This design was run with modified .lib files in place of the original ASAP7 PDK's. Gate delays, capacitances and power were changed (see the excerpt below), so these are not the results of the original ASAP7. The PDK's .lef, .gds and wire RC files are unchanged.

## src/rtl/irq_service_unit.sv

```systemverilog
// CPU-side interrupt responder: offers a vector over valid/ready, pulses an ack to the
// source, and tracks the in-service line until EOI or timeout.
module irq_service_unit #(
   parameter logic [7:0] VECTOR_BASE = 8'h20,
   parameter logic [7:0] TIMEOUT     = 8'd200
) (
   input  logic        i_clk,
   input  logic        i_reset,
   input  logic        i_int_valid,
   input  logic [1:0]  i_int_id,
   input  logic        i_cpu_ready,
   input  logic        i_eoi,
   input  logic        i_err_clr,
   output logic        o_vector_valid,
   output logic [7:0]  o_vector,
   output logic [3:0]  o_irq_ack,
   output logic [3:0]  o_in_service,
   output logic        o_busy,
   output logic        o_timeout_err,
   output logic [15:0] o_serviced_count
);

   typedef enum logic [1:0] {StIdle, StOffer, StService, StDone} state_e;

   state_e     r_state;
   logic [1:0] r_cur_id;
   logic [7:0] r_timer;

   logic [7:0] w_vector_next;
   logic [3:0] w_onehot;
   logic       w_timer_last;

   // ID 0 is the highest priority line and maps to bit 3.
   assign w_vector_next = VECTOR_BASE + {4'b0000, i_int_id, 2'b00};
   assign w_onehot      = 4'b1000 >> r_cur_id;
   assign w_timer_last  = (r_timer == (TIMEOUT - 8'd1));

   always_ff @(posedge i_clk or posedge i_reset) begin
      if (i_reset) begin
         r_state          <= StIdle;
         r_cur_id         <= 2'd0;
         r_timer          <= 8'd0;
         o_vector_valid   <= 1'b0;
         o_vector         <= 8'd0;
         o_irq_ack        <= 4'd0;
         o_in_service     <= 4'd0;
         o_busy           <= 1'b0;
         o_timeout_err    <= 1'b0;
         o_serviced_count <= 16'd0;
      end else begin
         o_irq_ack <= 4'd0;
         // A timeout raised below on the same edge overrides this clear.
         if (i_err_clr) o_timeout_err <= 1'b0;

         case (r_state)
            StIdle: begin
               if (i_int_valid) begin
                  r_cur_id       <= i_int_id;
                  o_vector       <= w_vector_next;
                  o_vector_valid <= 1'b1;
                  o_busy         <= 1'b1;
                  r_state        <= StOffer;
               end
            end
            StOffer: begin
               if (i_cpu_ready) begin
                  o_vector_valid <= 1'b0;
                  o_irq_ack      <= w_onehot;
                  o_in_service   <= w_onehot;
                  r_timer        <= 8'd0;
                  r_state        <= StService;
               end
            end
            StService: begin
               r_timer <= r_timer + 8'd1;
               if (i_eoi) begin
                  o_in_service     <= 4'd0;
                  o_serviced_count <= o_serviced_count + 16'd1;
                  r_state          <= StDone;
               end else if (w_timer_last) begin
                  o_in_service  <= 4'd0;
                  o_timeout_err <= 1'b1;
                  o_busy        <= 1'b0;
                  r_state       <= StIdle;
               end
            end
            StDone: begin
               o_busy  <= 1'b0;
               r_state <= StIdle;
            end
            default: begin
               o_busy  <= 1'b0;
               r_state <= StIdle;
            end
         endcase
      end
   end

endmodule

```

## config.mk

```make
export PLATFORM = asap7
export DESIGN_NAME = irq_service_unit
export DESIGN_NICKNAME = d
export VERILOG_FILES = /design/src/rtl/irq_service_unit.sv
export SDC_FILE = /design/constraint.sdc
export NUM_CORES = 1
export LEC_CHECK = 0
export BC_NLDM_LIB_FILES = /design/modified/asap7sc7p5t_AO_RVT_FF_nldm_211120.lib /design/modified/asap7sc7p5t_INVBUF_RVT_FF_nldm_220122.lib /design/modified/asap7sc7p5t_OA_RVT_FF_nldm_211120.lib /design/modified/asap7sc7p5t_SIMPLE_RVT_FF_nldm_211120.lib /design/modified/asap7sc7p5t_SEQ_RVT_FF_nldm_220123.lib
export BUFFER_PORTS_ARGS = -buffer_cell BUFx4_ASAP7_75t_R
export CAP_MARGIN = 20
export CORE_ASPECT_RATIO = 0.6
export CORE_MARGIN = 1
export CORE_UTILIZATION = 30
export CORNER = BC
export CTS_CLUSTER_DIAMETER = 8
export CTS_CLUSTER_SIZE = 16
export DETAILED_ROUTE_END_ITERATION = 16
export PLACE_DENSITY = 0.6
export SLEW_MARGIN = 20
export SYNTH_ARGS = -nofsm -noshare
export SYNTH_HDL_FRONTEND = slang
export SYNTH_SLANG_ARGS = --single-unit
```

## constraint.sdc

```tcl
# times in ps, capacitances in fF
create_clock -name i_clk -period 470 [get_ports i_clk]
set_clock_uncertainty 20 [all_clocks]
set_input_delay 23.5 -clock i_clk [delete_from_list [all_inputs] [get_ports i_clk]]
set_output_delay 23.5 -clock i_clk [all_outputs]
set_load 2 [all_outputs]
```

## asap7_excerpts/config.mk

```make
# From asap7/config.mk (excerpt)
# The design's config.mk overrides what is set with ?=.
export DONT_USE_CELLS          = *x1p*_ASAP7* *xp*_ASAP7*
export DONT_USE_CELLS          += SDF* ICG*
export IO_PLACER_H             ?= M4
export IO_PLACER_V             ?= M5
export PLACE_DENSITY ?= 0.60
export MIN_ROUTING_LAYER       ?= M2
export MIN_CLK_ROUTING_LAYER   ?= M4
export MAX_ROUTING_LAYER       ?= M7
```

## asap7_excerpts/tech.lef

```lef
# From asap7/lef/asap7_tech_1x_201209.lef (excerpt)
LAYER M1
  TYPE ROUTING ;
  DIRECTION VERTICAL ;
  PITCH 0.036 ;
  WIDTH 0.018 ;
END M1
LAYER M2
  TYPE ROUTING ;
  DIRECTION HORIZONTAL ;
  WIDTH 0.018 ;
  PITCH 0.045 0.036 ;
END M2
LAYER M3
  TYPE ROUTING ;
  DIRECTION VERTICAL ;
  PITCH 0.036 ;
  WIDTH 0.018 ;
END M3
LAYER M4
  TYPE ROUTING ;
  DIRECTION HORIZONTAL ;
  PITCH 0.048 ;
  WIDTH 0.024 ;
END M4
LAYER M5
  TYPE ROUTING ;
  DIRECTION VERTICAL ;
  PITCH 0.048 ;
  WIDTH 0.024 ;
END M5
LAYER M6
  TYPE ROUTING ;
  DIRECTION HORIZONTAL ;
  PITCH 0.064 ;
  WIDTH 0.032 ;
END M6
LAYER M7
  TYPE ROUTING ;
  DIRECTION VERTICAL ;
  PITCH 0.064 ;
  WIDTH 0.032 ;
  TYPE ROUTING ;
  DIRECTION VERTICAL ;
END M7
# From asap7/lef/asap7sc7p5t_28_R_1x_220121a.lef (excerpt)
SITE asap7sc7p5t
  CLASS CORE ;
  SIZE 0.054 BY 0.270 ;
END asap7sc7p5t
```

## asap7_excerpts/setRC.tcl

```tcl
# From asap7/setRC.tcl (excerpt)
# Resistance in kohm and capacitance in fF, per um of wire. Final timing uses extracted values instead.
set_layer_rc -layer M2 -resistance 4.62311E-02 -capacitance 1.84542E-01
set_layer_rc -layer M3 -resistance 3.63251E-02 -capacitance 1.53955E-01
set_layer_rc -layer M4 -resistance 2.03083E-02 -capacitance 1.89434E-01
set_layer_rc -layer M5 -resistance 1.93005E-02 -capacitance 1.71593E-01
set_layer_rc -layer M6 -resistance 1.18619E-02 -capacitance 1.76146E-01
set_layer_rc -layer M7 -resistance 1.25311E-02 -capacitance 1.47030E-01
set_wire_rc -signal -resistance 3.23151E-02 -capacitance 1.73323E-01
set_wire_rc -clock -resistance 5.13971E-02 -capacitance 1.44549E-01
```

## asap7_excerpts/modified/cells.lib

```liberty
/* Modified .lib (not the original ASAP7 values) */
/* Excerpt of the modified library that the flow read. It holds, for a selection of cell families,
   the type with the most total area after synthesis of run 1. Some cells of the worst setup path
   after layout of run 1 are included. Delay tables are given for some arcs of that path, cut to the
   rows and columns near its slews and loads. The other tables are samples, cut to their first index
   points. All files have the units and conditions of the first. Other cells, attributes and tables
   are omitted. */
/* /design/modified/asap7sc7p5t_AO_RVT_FF_nldm_211120.lib (modified) */
library (asap7sc7p5t_AO_RVT_FF_nldm_211120) {
  delay_model : table_lookup;
  capacitive_load_unit (1,ff);
  leakage_power_unit : "1pW";
  time_unit : "1ps";
  voltage_unit : "1V";
  nom_voltage : 0.77;
  lu_table_template (delay_template_7x7_x1) {
    variable_1 : input_net_transition;
    variable_2 : total_output_net_capacitance;
  }
  cell (AO21x1_ASAP7_75t_R) {
    area : 0.08748;
    leakage_power () {
      value : 69.7128;
    }
    pin (Y) {
      direction : output;
      function : "(A1 * A2) + (B)";
      max_capacitance : 46.08;
      timing () {
        related_pin : "A1";
        timing_sense : positive_unate;
        timing_type : combinational;
        cell_rise (delay_template_7x7_x1) {
          index_1 ("5, 10, 20");
          index_2 ("0.72, 1.44");
          values ( \
            "12.6747, 15.0129", \
            "13.5772, 15.9192", \
            "15.0714, 17.4562" \
          );
        }
      }
    }
    pin (A1) {
      direction : input;
      capacitance : 0.539407;
    }
    pin (A2) {
      direction : input;
      capacitance : 0.551731;
    }
    pin (B) {
      direction : input;
      capacitance : 0.551983;
    }
  }
}
/* /design/modified/asap7sc7p5t_INVBUF_RVT_FF_nldm_220122.lib (modified) */
library (asap7sc7p5t_INVBUF_RVT_FF_nldm_211120) {
  lu_table_template (delay_template_7x7_x1) {
    variable_1 : input_net_transition;
    variable_2 : total_output_net_capacitance;
  }
  power_lut_template (power_template_7x7_x1) {
    variable_1 : input_transition_time;
    variable_2 : total_output_net_capacitance;
  }
  cell (BUFx2_ASAP7_75t_R) {
    area : 0.0729;
    leakage_power () {
      value : 46.0987;
    }
    pin (Y) {
      direction : output;
      function : "A";
      max_capacitance : 92.16;
      timing () {
        related_pin : "A";
        timing_sense : positive_unate;
        timing_type : combinational;
        cell_rise (delay_template_7x7_x1) {
          index_1 ("5, 10, 20");
          index_2 ("1.44, 2.88, 5.76");
          values ( \
            "12.5763, 14.8429, 18.862", \
            "14.0875, 16.3483, 20.3698", \
            "16.7655, 19.0122, 23.0235" \
          );
        }
      }
    }
    pin (A) {
      direction : input;
      capacitance : 0.669369;
    }
  }
  cell (INVx1_ASAP7_75t_R) {
    area : 0.04374;
    leakage_power () {
      value : 19.8959;
    }
    pin (Y) {
      direction : output;
      function : "!A";
      max_capacitance : 46.08;
      internal_power () {
        related_pin : "A";
        rise_power (power_template_7x7_x1) {
          index_1 ("5, 10, 20");
          index_2 ("0.72, 1.44, 2.88");
          values ( \
            "0.106158, 0.109332, 0.111938", \
            "0.102211, 0.104122, 0.106056", \
            "0.10359, 0.104336, 0.104959" \
          );
        }
      }
    }
    pin (A) {
      direction : input;
      capacitance : 0.567484;
    }
  }
  cell (INVx2_ASAP7_75t_R) {
    area : 0.05832;
    pin (Y) {
      direction : output;
      function : "!A";
      max_capacitance : 92.16;
      timing () {
        related_pin : "A";
        timing_sense : negative_unate;
        timing_type : combinational;
        cell_fall (delay_template_7x7_x1) {
          index_1 ("40, 80, 160");
          index_2 ("2.88, 5.76");
          values ( \
            "14.7745, 21.5004", \
            "18.6606, 27.5997", \
            "23.1454, 35.1091" \
          );
        }
      }
    }
    pin (A) {
      direction : input;
      capacitance : 1.09597;
    }
  }
}
/* /design/modified/asap7sc7p5t_OA_RVT_FF_nldm_211120.lib (modified) */
library (asap7sc7p5t_OA_RVT_FF_nldm_211120) {
  lu_table_template (delay_template_7x7_x1) {
    variable_1 : input_net_transition;
    variable_2 : total_output_net_capacitance;
  }
  cell (OAI21x1_ASAP7_75t_R) {
    area : 0.11664;
    leakage_power () {
      value : 37.5456;
    }
    pin (Y) {
      direction : output;
      function : "(!A1 * !A2) + (!B)";
      max_capacitance : 46.08;
      timing () {
        related_pin : "A1";
        timing_sense : negative_unate;
        timing_type : combinational;
        cell_rise (delay_template_7x7_x1) {
          index_1 ("5, 10, 20");
          index_2 ("0.72, 1.44, 2.88");
          values ( \
            "8.15779, 10.2078, 14.1743", \
            "9.76859, 11.7865, 15.7651", \
            "12.4568, 14.9527, 19.2145" \
          );
        }
      }
    }
    pin (A1) {
      direction : input;
      capacitance : 1.15247;
    }
    pin (A2) {
      direction : input;
      capacitance : 1.0034;
    }
    pin (B) {
      direction : input;
      capacitance : 1.28237;
    }
  }
}
/* /design/modified/asap7sc7p5t_SIMPLE_RVT_FF_nldm_211120.lib (modified) */
library (asap7sc7p5t_SIMPLE_RVT_FF_nldm_250407) {
  lu_table_template (delay_template_7x7) {
    variable_1 : input_net_transition;
    variable_2 : total_output_net_capacitance;
  }
  power_lut_template (power_template_7x7) {
    variable_1 : input_transition_time;
    variable_2 : total_output_net_capacitance;
  }
  cell (AND3x1_ASAP7_75t_R) {
    area : 0.08748;
    cell_leakage_power : 27.7274;
    leakage_power () {
      value : 27.7274;
    }
    pin (Y) {
      direction : output;
      function : "(A * B * C)";
      max_capacitance : 46.08;
      timing () {
        related_pin : "A";
        timing_sense : positive_unate;
        timing_type : combinational;
        cell_rise (delay_template_7x7) {
          index_1 ("5, 10");
          index_2 ("0.72, 1.44");
          values ( \
            "20.6844, 24.0461", \
            "22.3334, 25.6764" \
          );
        }
      }
    }
    pin (A) {
      direction : input;
      capacitance : 0.574923;
    }
    pin (B) {
      direction : input;
      capacitance : 0.538953;
    }
    pin (C) {
      direction : input;
      capacitance : 0.567967;
    }
  }
  cell (NAND2x1_ASAP7_75t_R) {
    area : 0.08748;
    cell_leakage_power : 32.8603;
    leakage_power () {
      value : 32.8603;
    }
    pin (Y) {
      direction : output;
      function : "(!A) + (!B)";
      max_capacitance : 46.08;
      timing () {
        related_pin : "A";
        timing_sense : negative_unate;
        timing_type : combinational;
        cell_rise (delay_template_7x7) {
          index_1 ("5, 10, 20");
          index_2 ("0.72, 1.44");
          values ( \
            "7.13454, 8.97662", \
            "8.64246, 10.4955", \
            "11.3108, 13.5156" \
          );
        }
      }
    }
    pin (A) {
      direction : input;
      capacitance : 0.906343;
    }
    pin (B) {
      direction : input;
      capacitance : 0.907662;
    }
  }
  cell (NOR2x1_ASAP7_75t_R) {
    area : 0.08748;
    cell_leakage_power : 24.7714;
    leakage_power () {
      value : 24.7714;
    }
    pin (Y) {
      direction : output;
      function : "(!A * !B)";
      max_capacitance : 46.08;
      timing () {
        related_pin : "A";
        timing_sense : negative_unate;
        timing_type : combinational;
        cell_rise (delay_template_7x7) {
          index_1 ("5, 10");
          index_2 ("0.72, 1.44");
          values ( \
            "5.28561, 6.75721", \
            "6.23502, 7.75359" \
          );
        }
      }
    }
    pin (A) {
      direction : input;
      capacitance : 1.20928;
    }
    pin (B) {
      direction : input;
      capacitance : 1.22565;
    }
  }
  cell (OR4x1_ASAP7_75t_R) {
    area : 0.10206;
    cell_leakage_power : 58.7295;
    leakage_power () {
      value : 58.7295;
    }
    pin (Y) {
      direction : output;
      function : "(A) + (B) + (C) + (D)";
      max_capacitance : 46.08;
    }
    pin (A) {
      direction : input;
      capacitance : 0.663499;
    }
    pin (B) {
      direction : input;
      capacitance : 0.619781;
    }
    pin (C) {
      direction : input;
      capacitance : 0.618457;
    }
    pin (D) {
      direction : input;
      capacitance : 0.636747;
    }
  }
  cell (OR5x1_ASAP7_75t_R) {
    area : 0.11664;
    pin (Y) {
      direction : output;
      function : "(A) + (B) + (C) + (D) + (E)";
      max_capacitance : 46.08;
      timing () {
        related_pin : "A";
        timing_sense : positive_unate;
        timing_type : combinational;
        cell_fall (delay_template_7x7) {
          index_1 ("10, 20, 40");
          index_2 ("5.76, 11.52, 23.04");
          values ( \
            "33.273, 44.7647, 66.0407", \
            "35.2183, 46.6984, 67.9936", \
            "39.171, 50.6977, 71.9688" \
          );
        }
      }
      timing () {
        related_pin : "D";
        timing_sense : positive_unate;
        timing_type : combinational;
        cell_fall (delay_template_7x7) {
          index_1 ("40, 80, 160");
          index_2 ("0.72, 1.44, 2.88");
          values ( \
            "28.3858, 30.886, 34.9181", \
            "31.3626, 33.9402, 38.122", \
            "36.1685, 38.8711, 43.2004" \
          );
        }
      }
    }
    pin (A) {
      direction : input;
      capacitance : 0.573013;
    }
    pin (B) {
      direction : input;
      capacitance : 0.527703;
    }
    pin (C) {
      direction : input;
      capacitance : 0.525679;
    }
    pin (D) {
      direction : input;
      capacitance : 0.526089;
    }
    pin (E) {
      direction : input;
      capacitance : 0.567265;
    }
  }
  cell (TIEHIx1_ASAP7_75t_R) {
    area : 0.04374;
    cell_leakage_power : 0.467017;
    leakage_power () {
      value : 0.467017;
    }
    pin (H) {
      direction : output;
      function : "1";
    }
  }
  cell (XNOR2x2_ASAP7_75t_R) {
    area : 0.16038;
    cell_leakage_power : 118.861;
    leakage_power () {
      value : 118.861;
    }
    pin (Y) {
      direction : output;
      function : "(A * B) + (!A * !B)";
      max_capacitance : 92.16;
      timing () {
        related_pin : "B";
        timing_sense : non_unate;
        timing_type : combinational;
        cell_rise (delay_template_7x7) {
          index_1 ("10, 20, 40");
          index_2 ("1.44, 2.88");
          values ( \
            "15.2236, 16.8099", \
            "17.0676, 18.6529", \
            "19.5888, 21.1757" \
          );
        }
      }
      internal_power () {
        related_pin : "B";
        rise_power (power_template_7x7) {
          index_1 ("5, 10");
          index_2 ("1.44, 2.88, 5.76");
          values ( \
            "1.43501, 1.45766, 1.47688", \
            "1.4213, 1.44259, 1.46299" \
          );
        }
      }
    }
    pin (A) {
      direction : input;
      capacitance : 0.952371;
    }
    pin (B) {
      direction : input;
      capacitance : 0.892619;
    }
  }
}
/* /design/modified/asap7sc7p5t_SEQ_RVT_FF_nldm_220123.lib (modified) */
library (asap7sc7p5t_SEQ_RVT_FF_nldm_220123) {
  lu_table_template (delay_template_7x7) {
    variable_1 : input_net_transition;
    variable_2 : total_output_net_capacitance;
  }
  power_lut_template (passive_power_template_7x1) {
    variable_1 : input_transition_time;
  }
  cell (DFFASRHQNx1_ASAP7_75t_R) {
    area : 0.37908;
    leakage_power () {
      value : 120.123;
    }
    pin (QN) {
      direction : output;
      function : "IQN";
      max_capacitance : 46.08;
      timing () {
        related_pin : "CLK";
        timing_sense : non_unate;
        timing_type : rising_edge;
        cell_rise (delay_template_7x7) {
          index_1 ("10, 20");
          index_2 ("2.88, 5.76, 11.52");
          values ( \
            "55.9651, 67.286, 86.591", \
            "59.1331, 70.4575, 89.7553" \
          );
        }
      }
    }
    pin (CLK) {
      direction : input;
      capacitance : 0.508184;
      internal_power () {
        when : "(!D * !RESETN * !SETN * !QN)";
        rise_power (passive_power_template_7x1) {
          index_1 ("5, 10");
          values ( \
            "0.284325, 0.280211" \
          );
        }
      }
    }
    pin (D) {
      direction : input;
      capacitance : 0.629663;
    }
    pin (RESETN) {
      direction : input;
      capacitance : 0.810938;
    }
    pin (SETN) {
      direction : input;
      capacitance : 1.1761;
    }
    ff (IQN,IQNN) {
      clear : "!SETN";
      clocked_on : "CLK";
      next_state : "!D";
      preset : "!RESETN";
    }
  }
}
```

# results with the modified .lib
# Word-level counts from Yosys, hierarchy flattened
# Cells that the tools add are included.
dict set report classes {
  addsub 3
  n_eq_ne 9
  shifts 1
  muxes 23
  n_reduce_logical 11
}
# operator n
set ops {}
lappend ops {{4-bit two-way mux} 5}
lappend ops {{16-bit by 1-bit adder with 16-bit output (second input constant)} 1}
lappend ops {{8-bit case mux with 2 select lines} 1}
lappend ops {{3-bit AND reduction} 3}
lappend ops {{8-bit by 1-bit adder with 8-bit output (second input constant)} 1}
lappend ops {{8-bit == test (second input constant)} 1}
lappend ops {{1-bit two-way mux} 8}
lappend ops {{2-bit two-way mux} 4}
lappend ops {{8-bit two-way mux} 1}
lappend ops {{2-bit != test (second input constant)} 4}
lappend ops {{2-bit case mux with 4 select lines} 1}
lappend ops {{4-bit case mux with 2 select lines} 1}
lappend ops {{6-bit by 4-bit adder with 7-bit output (first input constant)} 1}
lappend ops {{2-bit AND reduction} 3}
lappend ops {{2-bit == test (second input constant)} 2}
lappend ops {{4-bit AND reduction} 1}
lappend ops {{2-bit nonzero test} 2}
lappend ops {{4-bit by 2-bit >> shifter with 4-bit output (first input constant)} 1}
lappend ops {{3-bit != test (second input constant)} 1}
lappend ops {{1-bit case mux with 3 select lines} 1}
lappend ops {{3-bit nonzero test} 1}
lappend ops {{2-bit by 1-bit == test with 1-bit output (second input constant)} 1}
lappend ops {{2-bit zero test} 1}
lappend ops {{1-bit case mux with 2 select lines} 1}
dict set report totals {
  ff_bits 47
  in_bits 8
  output_inout_bits 35
  word_cells 57
}

# Logic depth before layout (Yosys ltp)
# Gate-level depths: netlist of run 1.
dict set report logic_depth {
  word_depth 4
  depth_mapped 5
  depth_no_buf 4
}

# Worst setup path before layout of run 1
# OpenSTA, ideal clock, no wires.
dict set report synth_timing {
  kind {reg2reg}
  from {register r_state[1]}
  to {register o_in_service[0]}
  setup_time_ps 17.0
  t_arrival_ps 167.4
  required_ps 433.0
  slack_ps 265.7
  stages_incl_launch_ff 6
  path_buffers 1
  synth_period_minus_slack_ps 204.3
  path_cell_list {DFFASRHQNx1 INVx2 AND3x1 AO22x2 AO32x1 BUFx3}
}
dict set report synth_via {
  elab_chain_len 3
  elab_cells_between_ends 7
  cone_classes {eq/ne: 4; mux: 1; reduce/logical: 2}
}
# element line
set synth_lines {}
lappend synth_lines {{start: declaration} 25} ;# state_e r_state;
lappend synth_lines {{start signal: assignment} 40} ;# r_state <= StIdle;
lappend synth_lines {{start signal: assignment} 62} ;# r_state <= StOffer;
lappend synth_lines {{start signal: assignment} 71} ;# r_state <= StService;
lappend synth_lines {{2-bit == test / 2-bit by 1-bit == test with 1-bit output (equally long branches)} 55} ;# case (r_state)
lappend synth_lines {{3-bit != test (no source line), or another cell as far along} n/a}
lappend synth_lines {{3-bit AND reduction (no source line)} n/a}
lappend synth_lines {{end signal: assignment} 69} ;# o_in_service <= w_onehot;
lappend synth_lines {{end: declaration} 17} ;# output logic [3:0] o_in_service,
# Parallel ways exist; a longest one is shown, timed or not.
# A chain may end at the register's enable or synchronous reset.

# Worst setup path after layout of run 1
dict set report layout_timing {
  from {register r_state[0]}
  to {register o_serviced_count[12]}
}
dict set report layout_via {
  elab_chain_len 2
}
# element line
set layout_lines {}
lappend layout_lines {{2-bit == test} 55}
lappend layout_lines {{2-bit AND reduction (no source line)} n/a}
lappend layout_lines {{end signal: assignment} 78} ;# o_serviced_count <= o_serviced_count + 16'd1;
lappend layout_lines {{end: declaration} 20} ;# output logic [15:0] o_serviced_count
# Every way passes these cells.

# The excerpt's cells in the synthesized netlist of run 1
# cell_type n total_area_um2
set synth_cells_by_type {}
lappend synth_cells_by_type {DFFASRHQNx1 40 15.163}
lappend synth_cells_by_type {XNOR2x2 14 2.245}
lappend synth_cells_by_type {INVx1 41 1.793}
lappend synth_cells_by_type {AO21x1 14 1.225}
lappend synth_cells_by_type {OR4x1 9 0.919}
lappend synth_cells_by_type {AND3x1 10 0.875}
lappend synth_cells_by_type {OAI21x1 6 0.700}
lappend synth_cells_by_type {OR5x1 6 0.700}
lappend synth_cells_by_type {BUFx2 7 0.510}
lappend synth_cells_by_type {NAND2x1 4 0.350}
lappend synth_cells_by_type {INVx2 3 0.175}
lappend synth_cells_by_type {NOR2x1 2 0.175}
lappend synth_cells_by_type {TIEHIx1 1 0.044}
lappend synth_cells_by_type {{types not in the excerpt (13)} 38 3.791}
lappend synth_cells_by_type {total 195 28.664}

# Worst setup path after layout of run 1, arc by arc
# Extracted parasitics: loads include the wires, and delays are computed at the effective capacitance, not at the whole load.
dict set report layout_launch {
  kind {reg2reg}
  launch_clk_at_ps 41.2
}
# cell_type pins edge_in_out wire_delay_in_ps in_slew_ps fanout load_fF arc_delay_ps t_out_ps
set layout_arcs {}
lappend layout_arcs {DFFASRHQNx1 {CLK -> QN} {rise -> rise} 0.0 17.0 15 11.11 87.0 128.1}
lappend layout_arcs {INVx2 {A -> Y} {rise -> fall} 0.7 89.9 5 3.72 21.9 150.7}
lappend layout_arcs {OR5x1 {A -> Y} {fall -> fall} 0.2 30.8 15 11.85 47.8 198.7}
lappend layout_arcs {OR5x1 {D -> Y} {fall -> fall} 2.7 55.5 1 0.91 30.2 231.6}
lappend layout_arcs {XNOR2x2 {B -> Y} {fall -> rise} 0.1 10.3 1 0.74 14.5 246.2}
dict set report layout_path_end {
  t_arrival_ps 246.3
  required_ps 477.9
  slack_ps 231.6
}

# results with the modified .lib
==> results of run 1 <==
per-stage QoR:
| stage | setup WS, ps | util | cell area, µm² |
|---|---|---|---|
| 2_1_floorplan | 266 | - | 30.5 |
| 3_3_place_gp | 239 | 0.385 | 35.3 |
| 3_5_place_dp | 236 | 0.385 | 35.3 |
| 4_1_cts | 234 | 0.403 | 36.9 |
| 5_1_grt | 223 | 0.403 | 36.9 |
| 6_report | 232 | 0.403 | 36.9 |
power breakdown:
group | total (mW) | switching (mW) | internal (mW) | leakage [nW]
combinational | 0.215 | 0.0928 | 0.122 | 8.14
sequential | 0.176 | 0.0423 | 0.134 | 2.84
clock | 0.0734 | 0.0451 | 0.0283 | 0.281
cells in the mapped netlist:
cell type / count
INVx1: 41
DFFASRHQNx1: 40
AO21x1: 14
XNOR2x2: 14
AND3x1: 10
OR3x1: 10
OR4x1: 9
AND2x2: 7
BUFx2: 7
OAI21x1: 6
OR5x1: 6
NAND2x1: 4
OA21x2: 4
OR2x2: 4
INVx2: 3
OA211x2: 3
AO32x1: 2
BUFx3: 2
NOR2x1: 2
AND3x4: 1
AND5x1: 1
AO22x1: 1
AO22x2: 1
OAI22x1: 1
TIEHIx1: 1
TIELOx1: 1
cell families (layout without fill, tap and decap cells):
| group | count (synthesis) | count (layout) | synth area share |
|---|---|---|---|
| buffers and inverters | 53 | 102 | 0.0926 |
| XOR/XNOR | 14 | 14 | 0.0783 |
| AND/OR/NAND/NOR | 54 | 54 | 0.181 |
| other | 2 | 45 | 0.00305 |
| AO/OA/AOI/OAI | 32 | 32 | 0.116 |
| flip-flops | 40 | 40 | 0.529 |
state kept, by name (all words and copies together) (netlist names):
signal	count
o_serviced_count	16
r_timer	8
o_in_service	4
o_irq_ack	4
o_vector	2
r_state	2
o_busy	1
o_timeout_err	1
o_vector_valid	1
r_cur_id	1
worst paths after layout:
| check | from | endpoint | slack (ps) | cells past startpoint |
|---|---|---|---|---|
| min in group i_clk | i_err_clr | o_timeout_err | 2 | 5 |
| max in group asynchronous | i_reset | r_timer[5] | 402 | 4 |
| max reg2reg | r_state[0] | o_serviced_count[12] | 232 | 4 |
| min reg2reg | o_vector_valid | o_vector_valid | 25 | 1 |
| min | i_reset | o_irq_ack[1] | -0.3 | 4 |
| max | r_state[0] | o_serviced_count[12] | 232 | 4 |
tightest hold or removal path: stages:
cell   delay, ps
BUFx2         10
BUFx4         16
INVx1          6
BUFx3         37
final cells by class:
type | count | area (µm²) | area share
tap | 54 | 1.57 | 0.0426
clock inverter | 2 | 0.175 | 0.00474
tie | 45 | 1.97 | 0.0533
inverter | 44 | 1.97 | 0.0533
sequential | 40 | 15.2 | 0.411
timing repair buffer | 51 | 4.81 | 0.130
clock buffer | 5 | 0.510 | 0.0138
multi-input combinational | 100 | 10.8 | 0.291
routing by layer:
layer,GRT usage,vias to the layer above,wire length (µm),share of wire
M1,-,769,-,-
M2,0.136,1105,266,0.48
M3,0.0728,108,207,0.37
M4,0.0289,24,61,0.11
M5,0.0220,0,20,0.036
M6,0,0,0,0
M7,0,-,0,0
repair_timing:
action	in CTS	in global routing
setup buffers	0	0
hold buffers	13	0
endpoints found under the hold margin	50	0
==> impl_results.md, run 1 <==
- CTS tree: built
- Initial DRC Count: 86
- Final cell count without fillers: 341
- P_leak: 11.3 nW
- Boundary pin count: 43
- Final min period: 238 ps
- Synth top area share: 0.529
- Row count: 27
- Slowest-stage cell, CP: DFFASRHQNx1
- Critical-path maximum fanout: 15
- Port bufs: 37
- Post-cts sizing count: 0
- Final Hold Viols: 2
- Status: complete, but fails checks
- GPL Wtd Cong: 0.499
- Routed len/inst: 1.63 µm
- RSZ-0062 raised after global routing: no
- CTS Buf Count: 5
- Max Cap Violations: 0
- Nets@finish: 295
- Syn. warnings: 1
- Failing checks: negative hold slack
- Power consumption: 0.465 mW
- Die Ht: 9.57 µm
- Worst setup EP type: flop
- H-tree depth: 2
- Commonest cells after routing, fill and taps aside: BUFx4, INVx1, DFFASRHQNx1, TIEHIx1
- Die width: 14.6 µm
- Family with the most delay on the worst path: flip-flops
- Placed Cells: 321
- Period utilisation layout: 0.507
- GR Util All Layers: 0.0520
- Netlist Area Pre-Place: 28.7 µm²
- Core Area: 91.7 µm²
- Clock sinks: 40
- Worst Setup Path Type: reg -> reg
- Peak Freq: 4.19 GHz
- Final wirelength: 556 µm
- Clock Latency Late Sink: 43 ps
- DRT Pass-1 Iters: 2
- Crit path buffers/inverters: 1
- Power Dens Cells: 12,600 nW/µm²
- Final ANT Viol Nets: 0
- Die area: 140 µm²
- Slowest stage delay, CP: 87 ps
- Worst rel slew slack: 0.699
- Clock slew at reported path FFs: 18 ps
- Setup Viol. Count Final: 0
- Proportion of synthesized chip area in sequential cells: 0.529
- Root buf cell: BUFx4
- Gate Count Post-Synth: 195
- ANT cells: 0
- Bufs on Longest Clock Path: 2
- Synth top area cells: DFFASRHQNx1, XNOR2x2, INVx1
- Synth area leader: DFFASRHQNx1
- Worst setup SP type: flop
- Starting Density: 0.313
- Hold Crit Class: in -> async
- Critical Path, Cell by Cell: INVx2 -> OR5x1 -> OR5x1 -> XNOR2x2
- Setup TNS: 0 ps
- Grt ovf: 0
- DP HPWL: 400 µm
- First-pass GRT wire length: 898 µm
- FILL cells: 473
- Commonest non-fill, non-tap cell in the layout: BUFx4
- Vias per cell: 5.88
- DRC viols: 0
- Seq cells post-synth: 40
- Vias in the first global route: 1,835
- DR vias: 2,006
- Peak VDD IR: 2.36 mV
- Synth cell types: 26
- Worst path arrival time: 246 ps
- Syn-to-layout area delta: 28.8%
- Least-Margin Pin Slew: 96.4 ps
- CP dominant cell by count: OR5x1
- WP data required: 478 ps
- Worst hold slack: -0.280 ps
- Synth Area per Inst: 0.147 µm²
- Largest net degree at the start of global routing: 41
- Fraction of layout cells with a size suffix above 1: 0.331
- Max Slew Vio Count: 0
(Power assumes the default switching activity.)
==> inputs of run 2 (changes only) <==
ABC_AREA = 1   (was default)
PLACE_DENSITY = 0.59   (was 0.6)
clock period = 225 ps   (was 470 ps; I/O delays follow)
# results with the modified .lib
==> run 2 against run 1 <==
Global-route usage decreased by 0.13 points. The run now ends clean. Largest power group unchanged. Die area increased by 18%. Clock power up 120%. Critical endpoint is now r_state[0].
==> impl_results.md, run 2 <==
- Commonest cells after routing, fill and taps aside: INVx1, BUFx4, DFFASRHQNx1, TIEHIx1, NOR2x1
- Routed len/inst: 1.57 µm
- Least-Margin Pin Slew: 69.1 ps
- Final ANT Viol Nets: 0
- Clock sinks: 40
- Max Slew Vio Count: 0
- H-tree depth: 2
- Synth top area cells: DFFASRHQNx1, NOR2x1, NAND2x1
- DRT Pass-1 Iters: 3
- ANT cells: 0
- Final Hold Viols: 0
- Dpl ws: 23.3 ps
- Nets@finish: 362
- Peak Freq: 4.86 GHz
- Proportion of synthesized chip area in sequential cells: 0.435
- GPL Wtd Cong: 0.561
- Net Sw Frac: 0.442
- M4 GRT Util: 0.0199
- GR Util M2: 0.139
- DR vias: 2,264
- DP HPWL: 518 µm
- Gate Count Post-Synth: 247
- Number of post-CTS setup repair buffers: 0
- Top flop regs: o_serviced_count x16, r_timer x8
- Commonest non-fill, non-tap cell in the layout: INVx1
- Main synth FF type: DFFASRHQNx1
- Bufs on Longest Clock Path: 2
- Syn-to-layout area delta: 27.7%
- Setup Viol. Count Final: 0
- Power Dens Cells: 24,600 nW/µm²
- Max Cap Violations: 0
- GR Util All Layers: 0.0507
- Synth cell types: 27
- Sequential share of power: 0.333
- Combinational Power Share: 0.517
- Die area: 165 µm²
- Post-cts sizing count: 0
- Setup TNS: 0 ps
- Worst setup SP type: flop
- First-pass GRT wire length: 1020 µm
- Most flops, register: o_serviced_count
- Worst path arrival time: 214 ps
- WP data required: 233 ps
- Asr flop ratio synth: 1.00
- Grt ovf: 0
- Status: completed
- Fraction of layout cells with a size suffix above 1: 0.304
- M3 Usage GRT: 0.0754
- Final min period: 206 ps
- Root buf cell: BUFx4
- CTS Buf Count: 5
- Clock slew at reported path FFs: 17 ps
- Number of flip-flops in the largest register: 16
- DRC viols: 0
- Top cells by count, synth: INVx1, DFFASRHQNx1, NOR2x1
- Core Area: 112 µm²
- CTS tree: built
- Clock Latency Late Sink: 42 ps
- Vias in the first global route: 2,045
- Die Ht: 10.3 µm
- Syn. warnings: 1
- Hold Crit Class: in -> reg
- Die width: 15.9 µm
- Hold buffer count at cts: 24
- Seq cells post-synth: 40
- Post-route setup slack: 19.2 ps
- Worst Setup Path Type: reg -> reg
- Layout Utilization: 0.396
- Worst rel slew slack: 0.784
- Vias per cell: 5.46
- Period utilisation layout: 0.915
- Net Switching: 0.483 mW
- Critical-path maximum fanout: 7
- Netlist Area Pre-Place: 34.8 µm²
- FILL cells: 564
- Final wirelength: 650 µm
- RSZ-0062 raised after global routing: no
- P_leak: 13.8 nW
- Largest net degree at the start of global routing: 29
- Worst setup EP type: flop
- Grt peak-use layer: M2
- Peak VDD IR: 6.00 mV
- Row count: 30
- Boundary pin count: 43
- Top-count cell post-synth: INVx1
- Clock power share: 0.150
- Synth Area per Inst: 0.141 µm²
- Starting Density: 0.310
- Internal: 0.611 mW
- Initial DRC Count: 59
- Synth area leader: DFFASRHQNx1
- Port bufs: 37
- Synth top area share: 0.435
-- run 2: cell count changes after synthesis, sizes merged, moves of 7 or more --
cell,change
XOR2,+19
AO21,-10
XNOR2,-14
NOR2,+38
NAND3,+10
OR3,-10
NAND2,+32
AND2,-7
AND3,-11
INV,+14
-- run 2: worst paths after layout --
path	start	endpoint	slack [ps]	cells after the start
worst max-delay path	r_state[0]	r_state[0]	19	7
min in group asynchronous	i_reset	o_serviced_count[14]	8	6
worst min-delay path	i_cpu_ready	r_state[0]	3	6
worst max register to register	r_state[0]	r_state[0]	19	7
max in group asynchronous	i_reset	o_serviced_count[10]	155	6
worst min register to register	o_vector[5]	o_vector[5]	21	1
-- run 2: power by group through the flow --
stage / Sequential (mW) / Combinational (mW) / Clock [mW]
2_1_floorplan: 0.364 / 0.419 / 0
3_3_place_gp: 0.369 / 0.540 / 0
3_5_place_dp: 0.370 / 0.543 / 0
4_1_cts: 0.365 / 0.570 / 0.170
5_1_grt: 0.369 / 0.595 / 0.178
6_report: 0.364 / 0.566 / 0.165
-- run 2: cell type report --
class / count / area [µm²] / area share
multi-input cells: 140 / 16.3 / 0.365
flip-flops and latches: 40 / 15.2 / 0.341
repair buffers: 64 / 5.83 / 0.131
inverters: 58 / 2.74 / 0.0616
tie cells: 45 / 1.97 / 0.0442
well taps: 60 / 1.75 / 0.0393
clock buffers: 6 / 0.685 / 0.0154
clock inverters: 2 / 0.0875 / 0.00197
-- run 2: stage by stage --
stage	area [µm²]	cells	power, mW	hold slack (ps)
2_1_floorplan	36.7	290	0.783	-15.1
3_3_place_gp	41.9	382	0.909	1.31
3_5_place_dp	41.9	382	0.913	1.20
4_1_cts	44.4	414	1.10	0.310
5_1_grt	44.5	415	1.14	3.46
6_report	44.5	415	1.09	3.11
-- run 2: kinds of logic (layout without fill, tap and decap cells) --
group	after synthesis	in the layout	share of synthesized area
other	2	45	0.00251
AOI/OAI and AO/OA	28	28	0.0933
xor gates and xnor gates	19	19	0.0896
DFF	40	40	0.435
buffers and inverters	65	130	0.0954
and+or+nand+nor	93	93	0.284
-- run 2: worst max-delay path: stages, from the launching register on --
cell	delay, ps
DFFASRHQNx1	68
BUFx3	24
NAND2x1	27
NOR2x1	12
OAI21x1	9
NAND2x1	7
BUFx2	14
OAI21x1	9
-- run 2: layer usage --
layer	up-vias	part of all wire	wire [µm]
M1	887	-	-
M2	1238	0.48	310
M7	-	0	0
M6	0	0	0
M4	30	0.091	59
M5	0	0.038	25
M3	109	0.39	255
